## src/rtl/filter_result_writer_if.sv

```systemverilog
// Pixel-in / memory-write bundle of the filter result writer.
// The slave modport is the writer itself; master is the controller plus output memory.
interface filter_result_writer_if #(
    parameter int PIX_W  = 8,
    parameter int PACK   = 4,
    parameter int ADDR_W = 8
);
    logic                    in_wr;
    logic [PIX_W-1:0]        in_pix;
    logic                    in_last;
    logic                    in_ready;
    logic                    mem_wr_en;
    logic [ADDR_W-1:0]       mem_addr;
    logic [PIX_W*PACK-1:0]   mem_wdata;
    logic [PACK-1:0]         mem_wstrb;
    logic                    mem_ack;
    logic                    busy;
    logic                    flush_done;
    logic                    overflow;

    modport master (
        output in_wr, in_pix, in_last, mem_ack,
        input  in_ready, mem_wr_en, mem_addr, mem_wdata, mem_wstrb, busy, flush_done, overflow
    );

    modport slave (
        input  in_wr, in_pix, in_last, mem_ack,
        output in_ready, mem_wr_en, mem_addr, mem_wdata, mem_wstrb, busy, flush_done, overflow
    );
endinterface

```

## src/rtl/filter_result_writer.sv

```systemverilog
// Packs filtered pixels PACK-per-word, queues the words in a small FIFO and writes
// them to consecutive output-memory addresses; flushes a partial word at end of image.
module filter_result_writer #(
    parameter int              PIX_W      = 8,
    parameter int              PACK       = 4,
    parameter int              FIFO_DEPTH = 4,
    parameter int              ADDR_W     = 8,
    parameter logic [ADDR_W-1:0] BASE_ADDR = '0
) (
    input  logic                   clk,
    input  logic                   rst_n,
    filter_result_writer_if.slave  bus
);
    localparam int LANE_W = (PACK > 1) ? $clog2(PACK) : 1;
    localparam int PTR_W  = $clog2(FIFO_DEPTH);
    localparam int WORD_W = PIX_W * PACK;
    localparam logic [LANE_W-1:0] LAST_LANE = LANE_W'(PACK - 1);
    localparam logic [PTR_W:0]    FULL_CNT  = (PTR_W + 1)'(FIFO_DEPTH);

    localparam logic [1:0] ST_RUN        = 2'd0;
    localparam logic [1:0] ST_FLUSH_PUSH = 2'd1;
    localparam logic [1:0] ST_DRAIN      = 2'd2;
    localparam logic [1:0] ST_DONE       = 2'd3;

    logic [1:0]                   state;
    logic [LANE_W-1:0]            lane;
    logic [PACK-1:0][PIX_W-1:0]   pack_reg;
    logic [WORD_W-1:0]            fifo_data [FIFO_DEPTH];
    logic [PACK-1:0]              fifo_strb [FIFO_DEPTH];
    logic [PTR_W-1:0]             wr_ptr;
    logic [PTR_W-1:0]             rd_ptr;
    logic [PTR_W:0]               count;
    logic [ADDR_W-1:0]            addr_q;
    logic                         overflow_q;

    logic              fifo_full;
    logic              fifo_empty;
    logic              ready;
    logic              accept;
    logic              word_done;
    logic              flush_push;
    logic              push;
    logic              pop;
    logic              lane_zero_after;
    logic [WORD_W-1:0] push_word;
    logic [PACK-1:0]   push_strb;

    assign fifo_full  = (count == FULL_CNT);
    assign fifo_empty = (count == '0);
    // A full FIFO refuses pixels even when a pop happens on the same edge.
    assign ready      = (state == ST_RUN) && !fifo_full;
    assign accept     = bus.in_wr && ready;
    assign word_done  = accept && (lane == LAST_LANE);
    assign flush_push = (state == ST_FLUSH_PUSH) && !fifo_full;
    assign push       = word_done || flush_push;
    assign pop        = !fifo_empty && bus.mem_ack;
    assign lane_zero_after = word_done || (!accept && (lane == '0));

    // NOTE: every output of a combinational block gets a default first, so no path infers a latch.
    always_comb begin
        push_word = '0;
        push_strb = '0;
        for (int i = 0; i < PACK; i++) begin
            if (word_done) begin
                push_strb[i] = 1'b1;
                push_word[i*PIX_W +: PIX_W] = (LANE_W'(i) == lane) ? bus.in_pix : pack_reg[i];
            end else if (i < int'(lane)) begin
                push_strb[i] = 1'b1;
                push_word[i*PIX_W +: PIX_W] = pack_reg[i];
            end
        end
    end

    // NOTE: state registers use non-blocking assignments so every flop samples pre-edge values.
    always_ff @(posedge clk or negedge rst_n) begin
        if (!rst_n) begin
            state      <= ST_RUN;
            lane       <= '0;
            pack_reg   <= '0;
            wr_ptr     <= '0;
            rd_ptr     <= '0;
            count      <= '0;
            addr_q     <= BASE_ADDR;
            overflow_q <= 1'b0;
        end else begin
            if (accept)
                pack_reg[lane] <= bus.in_pix;

            if (word_done || flush_push)
                lane <= '0;
            else if (accept)
                lane <= lane + LANE_W'(1);

            if (bus.in_wr && !ready)
                overflow_q <= 1'b1;

            if (push)
                wr_ptr <= wr_ptr + PTR_W'(1);
            if (pop)
                rd_ptr <= rd_ptr + PTR_W'(1);

            case ({push, pop})
                2'b10:   count <= count + (PTR_W + 1)'(1);
                2'b01:   count <= count - (PTR_W + 1)'(1);
                default: count <= count;
            endcase

            if (state == ST_DONE)
                addr_q <= BASE_ADDR;
            else if (pop)
                addr_q <= addr_q + ADDR_W'(1);

            case (state)
                ST_RUN:        if (bus.in_last) state <= lane_zero_after ? ST_DRAIN : ST_FLUSH_PUSH;
                ST_FLUSH_PUSH: if (!fifo_full) state <= ST_DRAIN;
                ST_DRAIN:      if (fifo_empty) state <= ST_DONE;
                ST_DONE:       state <= ST_RUN;
                default:       state <= ST_RUN;
            endcase
        end
    end

    // NOTE: FIFO storage is not reset; the outputs below are forced to zero while it is empty.
    always_ff @(posedge clk) begin
        if (push) begin
            fifo_data[wr_ptr] <= push_word;
            fifo_strb[wr_ptr] <= push_strb;
        end
    end

    assign bus.in_ready   = ready;
    assign bus.mem_wr_en  = !fifo_empty;
    assign bus.mem_addr   = addr_q;
    assign bus.mem_wdata  = fifo_empty ? '0 : fifo_data[rd_ptr];
    assign bus.mem_wstrb  = fifo_empty ? '0 : fifo_strb[rd_ptr];
    assign bus.busy       = (state != ST_RUN) || !fifo_empty;
    assign bus.flush_done = (state == ST_DONE);
    assign bus.overflow   = overflow_q;
endmodule
```

## src/flat_wrapper.sv

```systemverilog
// flat-port wrapper written by rule: the top's interface ports become plain ports
module filter_result_writer_flat 
#(
    parameter int              PIX_W      = 8,
    parameter int              PACK       = 4,
    parameter int              FIFO_DEPTH = 4,
    parameter int              ADDR_W     = 8,
    parameter logic [ADDR_W-1:0] BASE_ADDR = '0
)
  (clk, rst_n, bus_in_wr, bus_in_pix, bus_in_last, bus_mem_ack, bus_in_ready, bus_mem_wr_en, bus_mem_addr, bus_mem_wdata, bus_mem_wstrb, bus_busy, bus_flush_done, bus_overflow);
  filter_result_writer_if #(.PIX_W(PIX_W), .PACK(PACK), .ADDR_W(ADDR_W)) bus_i ();
  input  logic clk;
  input  logic rst_n;
  input wire logic [$bits(bus_i.in_wr)-1:0] bus_in_wr;
  input wire logic [$bits(bus_i.in_pix)-1:0] bus_in_pix;
  input wire logic [$bits(bus_i.in_last)-1:0] bus_in_last;
  input wire logic [$bits(bus_i.mem_ack)-1:0] bus_mem_ack;
  output wire logic [$bits(bus_i.in_ready)-1:0] bus_in_ready;
  output wire logic [$bits(bus_i.mem_wr_en)-1:0] bus_mem_wr_en;
  output wire logic [$bits(bus_i.mem_addr)-1:0] bus_mem_addr;
  output wire logic [$bits(bus_i.mem_wdata)-1:0] bus_mem_wdata;
  output wire logic [$bits(bus_i.mem_wstrb)-1:0] bus_mem_wstrb;
  output wire logic [$bits(bus_i.busy)-1:0] bus_busy;
  output wire logic [$bits(bus_i.flush_done)-1:0] bus_flush_done;
  output wire logic [$bits(bus_i.overflow)-1:0] bus_overflow;
  assign bus_i.in_wr = bus_in_wr;
  assign bus_i.in_pix = bus_in_pix;
  assign bus_i.in_last = bus_in_last;
  assign bus_i.mem_ack = bus_mem_ack;
  assign bus_in_ready = bus_i.in_ready;
  assign bus_mem_wr_en = bus_i.mem_wr_en;
  assign bus_mem_addr = bus_i.mem_addr;
  assign bus_mem_wdata = bus_i.mem_wdata;
  assign bus_mem_wstrb = bus_i.mem_wstrb;
  assign bus_busy = bus_i.busy;
  assign bus_flush_done = bus_i.flush_done;
  assign bus_overflow = bus_i.overflow;
  filter_result_writer #(.PIX_W(PIX_W), .PACK(PACK), .FIFO_DEPTH(FIFO_DEPTH), .ADDR_W(ADDR_W), .BASE_ADDR(BASE_ADDR)) u_core (.clk(clk), .rst_n(rst_n), .bus(bus_i));
endmodule
```

## config.mk

```make
export PLATFORM = ihp-sg13g2
export DESIGN_NAME = filter_result_writer_flat
export DESIGN_NICKNAME = d
export VERILOG_FILES = /design/src/rtl/filter_result_writer_if.sv /design/src/rtl/filter_result_writer.sv /design/src/flat_wrapper.sv
export SDC_FILE = /design/constraint.sdc
export NUM_CORES = 1
export LEC_CHECK = 0
export ABC_AREA = 1
export ABC_CLOCK_PERIOD_IN_PS = 3400
export BUFFER_PORTS_ARGS = -buffer_cell sg13g2_buf_2
export CORE_UTILIZATION = 42
export DETAILED_ROUTE_END_ITERATION = 10
export PLACE_DENSITY = 0.68
export SETUP_SLACK_MARGIN = 0.5
export SLEW_MARGIN = 30
export SYNTH_ARGS = -nofsm -noshare
export SYNTH_HDL_FRONTEND = slang
export SYNTH_SLANG_ARGS = --single-unit
```

## constraint.sdc

```tcl
create_clock -name clk -period 3.4 [get_ports clk]
set_input_delay 0.34 -clock clk [delete_from_list [all_inputs] [get_ports clk]]
set_output_delay 0.34 -clock clk [all_outputs]
set_load 0.02 [all_outputs]
```

After elaboration in Yosys (flattened, before gate mapping)
Memory sizes are Yosys's and may differ from the RTL's.
Cells that the tools add are included.
{"block": "word_totals", "mem_count": 2, "reg_bits": 52, "ram_bits": 144, "rom_bits": 0, "inputBits": 13, "word_cells": 95, "latch_bits": 0}
{"block": "op_classes", "div_mod_pow": 0, "order_cmp": 5, "bitwise_logic": 0, "multipliers": 0, "shifts": 0, "muxes": 35, "n_reduce_logical": 23, "n_eq_ne": 13, "n_addsub": 6}
{"memory": "u_core.fifo_data", "words": 4, "width": 32, "rd": 1, "rd_ports_with_merged_regs": 0, "write_ports": 1, "line": "filter_result_writer.sv:28", "source": "logic [WORD_W-1:0] fifo_data [FIFO_DEPTH];"}
{"memory": "u_core.fifo_strb", "words": 4, "width": 4, "rd": 1, "rd_ports_with_merged_regs": 0, "write_ports": 1, "line": "filter_result_writer.sv:29", "source": "logic [PACK-1:0] fifo_strb [FIFO_DEPTH];"}
{"cell": "two-way mux 8 bit", "count": 14}
{"cell": "bitwise mux 32 bit", "count": 1}
{"cell": "two-way mux 32 bit", "count": 1}
{"cell": "demux 8 bit (select 2 bit)", "count": 1}
{"cell": "two-way mux 2 bit", "count": 6}
{"cell": "two-way mux 1 bit", "count": 9}
{"cell": "adder 8 x 1 -> 8 bit, second input constant", "count": 1}
{"cell": "equality test 2 bit, second input constant", "count": 4}
{"cell": "logical AND 1 bit", "count": 8}
{"cell": "one-hot mux 2 bit (4 select lines)", "count": 1}
{"cell": "nonzero test 2 bit", "count": 4}
{"cell": "adder 2 x 1 -> 2 bit, second input constant", "count": 3}
{"cell": "one-hot mux 3 bit (2 select lines)", "count": 1}
{"cell": "equality test 2 x 1 -> 1 bit, second input constant", "count": 2}
{"cell": "equality test 2 bit, first input constant", "count": 2}
{"cell": "logical NOT 1 bit", "count": 4}
{"cell": "logical NOT 2 bit", "count": 2}
{"cell": "less-than comparator 1 x 2 -> 1 bit, first input constant", "count": 2}
{"cell": "two-way mux 4 bit", "count": 1}
{"cell": "!= test 2 bit, second input constant", "count": 2}
{"cell": "adder 3 x 1 -> 3 bit, second input constant", "count": 1}
{"cell": "equality test 3 bit, second input constant", "count": 1}
{"cell": "logical NOT 3 bit", "count": 1}
{"cell": "logical OR 1 bit", "count": 3}
{"cell": "7 further kinds", "count": 7}

Logic depth before layout (Yosys ltp)
{"block": "depth", "ltp_word": 10, "depth_mapped": 12}

Worst setup path after synthesis
Ideal clock, no wire load.
{"block": "synth_timing", "path_type": "reg-to-output", "start": "register u_core.rd_ptr[1]", "end": "output port bus_mem_wdata[14]", "stages_incl_launch_ff": 7, "setup_slack_ns": 2.143, "path_buffers": 3, "arrival_time_ns": 0.917, "path_cell_list": "dfrbpq_1 buf_1 inv_1 buf_1 buf_1 nand3_1 a21oi_1"}
{"block": "synth_between", "elab_chain_cells": 2}
{"item": "from (decl)", "line": "filter_result_writer.sv:31", "source": "logic [PTR_W-1:0] rd_ptr;"}
{"item": "from (signal assigned)", "line": "filter_result_writer.sv:100", "source": "rd_ptr <= rd_ptr + PTR_W'(1);"}
{"item": "memory read (4 x 32 bit)"}
{"item": "two-way mux 32 bit", "line": "filter_result_writer.sv:134", "source": "assign bus.mem_wdata = fifo_empty ? '0 : fifo_data[rd_ptr];"}
{"item": "to (decl)", "line": "flat_wrapper.sv:21", "source": "output wire logic [$bits(bus_i.mem_wdata)-1:0] bus_mem_wdata;"}
Every way passes these cells.

Worst setup path in the final report
{"block": "layout_timing", "start": "register u_core.rd_ptr[1]", "end": "output port bus_mem_wstrb[1]"}
{"block": "layout_between", "elab_chain_cells": 2}
{"item": "memory read (4 x 4 bit)"}
{"item": "two-way mux 4 bit", "line": "filter_result_writer.sv:135", "source": "assign bus.mem_wstrb = fifo_empty ? '0 : fifo_strb[rd_ptr];"}
{"item": "to (decl)", "line": "flat_wrapper.sv:22", "source": "output wire logic [$bits(bus_i.mem_wstrb)-1:0] bus_mem_wstrb;"}
Every way passes these cells.

==> impl_metrics.yaml <==
logic_synthesis:
  ys_types: 24
  ys_seq_area_share_pct: 56.5
  yosysWarnings: 1
  synthDominantCellAreaShare_pct: 56.5
  ys_ff_latch: 188
  synth_comb_area_leader: "compound AO/OA/AOI/OAI gates"
  synth_mux_area_share_pct: 0.111
  avgSynthCellArea_sq_um: 15.8
  synth_area_leaders: "dfrbpq_1, o21ai_1, nand2_1"
  synth_top_cell_by_area: "dfrbpq_1"
  syn_inst: 1030
  synth_compound_gate_area_share_pct: 17.9
  yosys.area_share.simple_pct: 15.9
  syn_area_sq_um: 16300
  synth_xor_area_share_pct: 0.445
final_layout:
  final_nets: 1328
  layout_commonest_cell: "o21ai_1"
  drive_gt1_share_pct: 9.34
  layout.cells.non_filler: 1317
  diodes: 0
  fillers: 2173
  finalInstanceArea_sq_um: 19300
  largest_register_ffs: 128
  final_cell_mix: "o21ai_1, dfrbpq_1, nand2_1"
  utilization_pct: 51.0
  syn2layout_area_growth_pct: 18.5
route:
  post_drt_wl_per_cell_um: 22.4
  drtIter0Drc: 337
  drtAntennaViolNets: 0
  drc: 0
  vias: 7186
  wl_um: 29500
  viasPerCell: 5.46
  dr.pass1.iters: 4
cts:
  insertion_delay_ns: 0.38
  clk_pin_slew_worst_paths_ns: 0.03
  cts_sinks: 188
  clockBufferDepth: 3
  root_buffer: "buf_8"
  cts_tree: "done"
  holdBufCountCts: 0
  cts_resized: 0
  cts_buffers: 49
  postCtsSetupRepairBufs: 0
  htreeDepth: 5
timing:
  skew_ns: 0.0200
  worstMarginPinSlew_ns: 0.374
  slew-limit-headroom_pct: 85.1
  setup_violations: 0
  final-hold-violation-count: 0
  finalSetupTns_ns: 0
  max_freq_mhz: 444
  slew_violations: 0
  rsz0062_at_grt: "false"
  fin_crit_ns: 2.25
  drv_fanout: 1
  period_share_pct: 66.2
floorplanning:
  die_height_um: 232
  num_tap_cells: 0
  initial_core_util_pct: 43.1
  coreArea_sq_um: 37800
  dieArea_sq_um: 53800
  io_pins: 62
  rows: 51
  die_w_um: 232
min_path:
  hold_class: "in2reg"
global_route:
  antenna_found_initial: 0
  grt_pass1_wl_um: 46900
  grt_max_degree: 17
  track_usage_pct: 7.34
  grt_pass1_vias: 7467
  overflow: 0
placement:
  placedCellCount: 1264
  io_buffers: 61
  dpl-instance-area_sq_um: 17800
  dp_hpwl_um: 22400
  gp_congestion: 0.498
power:
  pwr_density_cell_nw_per_um2: 432
  ir_drop_uv: 7110
  totalPowerFinal_mw: 8.35
  power_leakage_nw: 1260
setup_path:
  path_delay_family: "buffers and inverters"
  cpMaxStageDelayCell: "dfrbpq_1"
  crit_type: "reg2out"
  cp.required_ns: 3.06
  critical_path.max_stage_delay_ns: 0.28
  cp_max_fo: 8
  cpMostUsedCell: "buf_1"
  cp.arrival_ns: 1.91
  start_kind: "register"
  cp-end-kind: "output port"
  cp_num_buf_inv: 5
  path_cells: "inv_1, buf_1, buf_1, buf_1, nand3_1, a21oi_1, buf_2"
run_status:
  status: "finished with violations"
  violations: "max-fanout violations"
flow_run:
  max_cap_viol_count: 0
through the flow:
stage	setup WS [ns]	hold slack, ns
after CTS	1.07	0.144
after global routing	0.938	0.159
final	1.15	0.171
after global placement	1.39	0.275
after detailed placement	1.29	0.279
after floorplan	2.14	0.265
cell usage after synthesis:
cell type / instances
a21oi_1: 126
a21oi_2: 1
and2_1: 2
buf_1: 31
buf_2: 11
buf_4: 15
buf_8: 12
dfrbpq_1: 188
inv_1: 113
inv_4: 4
mux2_1: 1
nand2_1: 170
nand2_2: 5
nand2b_1: 45
nand3_1: 26
nand4_1: 2
nor2_1: 47
nor2_2: 2
nor2b_1: 17
nor3_1: 12
o21ai_1: 194
tiehi: 1
xnor2_1: 4
xor2_1: 1
logic make-up (layout without fill, tap and decap cells):
family                    count (synthesis)  count (layout)
DFF                                     188             188
muxes                                     1               1
xor gates and xnor gates                  5               5
AOI/OAI and AO/OA                       321             321
other                                     1             144
and+or+nand+nor                         328             328
buffers and inverters                   186             330
where the power goes:
part           internal (mW)  total [mW]  switching, mW
Clock                   1.40        2.09          0.688
Sequential              3.86        4.07          0.207
Combinational          0.776        2.19           1.41
Total                   6.04        8.35           2.31
area by class of cell:
class	instances	area (sq um)	share of cell area (%)
Tie cell	144	1050	5.41
Sequential cell	188	9210	47.7
Clock buffer	49	1500	7.79
Inverter	117	659	3.41
Timing Repair Buffer	160	1270	6.59
Clock inverter	4	21.8	0.113
Multi-Input combinational cell	655	5610	29.0
routing by layer:
metal / GRT usage, % / wire length, um
Metal2: 17.7 / 15800
Metal3: 12.1 / 13100
Metal4: 0.0970 / 647
Metal5: 0 / 0
worst min-delay path: stages:
cell	delay [ns]
buf_2	0.08
nand2b_1	0.04
nand2b_1	0.05
worst paths after layout:
kind / slack [ns] / cells past startpoint / end / startpoint
max in group asynchronous: 2.35 / 4 / u_core.pack_reg[7] / rst_n
max: 1.15 / 7 / bus_mem_wstrb[1] / u_core.rd_ptr[1]
min in group asynchronous: 0.20 / 1 / u_core.count[2] / rst_n
max reg2reg: 1.35 / 12 / u_core.fifo_data[0][6] / u_core.lane[1]
min: 0.17 / 3 / u_core.bus.overflow / bus_in_wr
min reg2reg: 0.28 / 1 / u_core.bus.overflow / u_core.bus.overflow
Power figures use the tool's default switching activity.
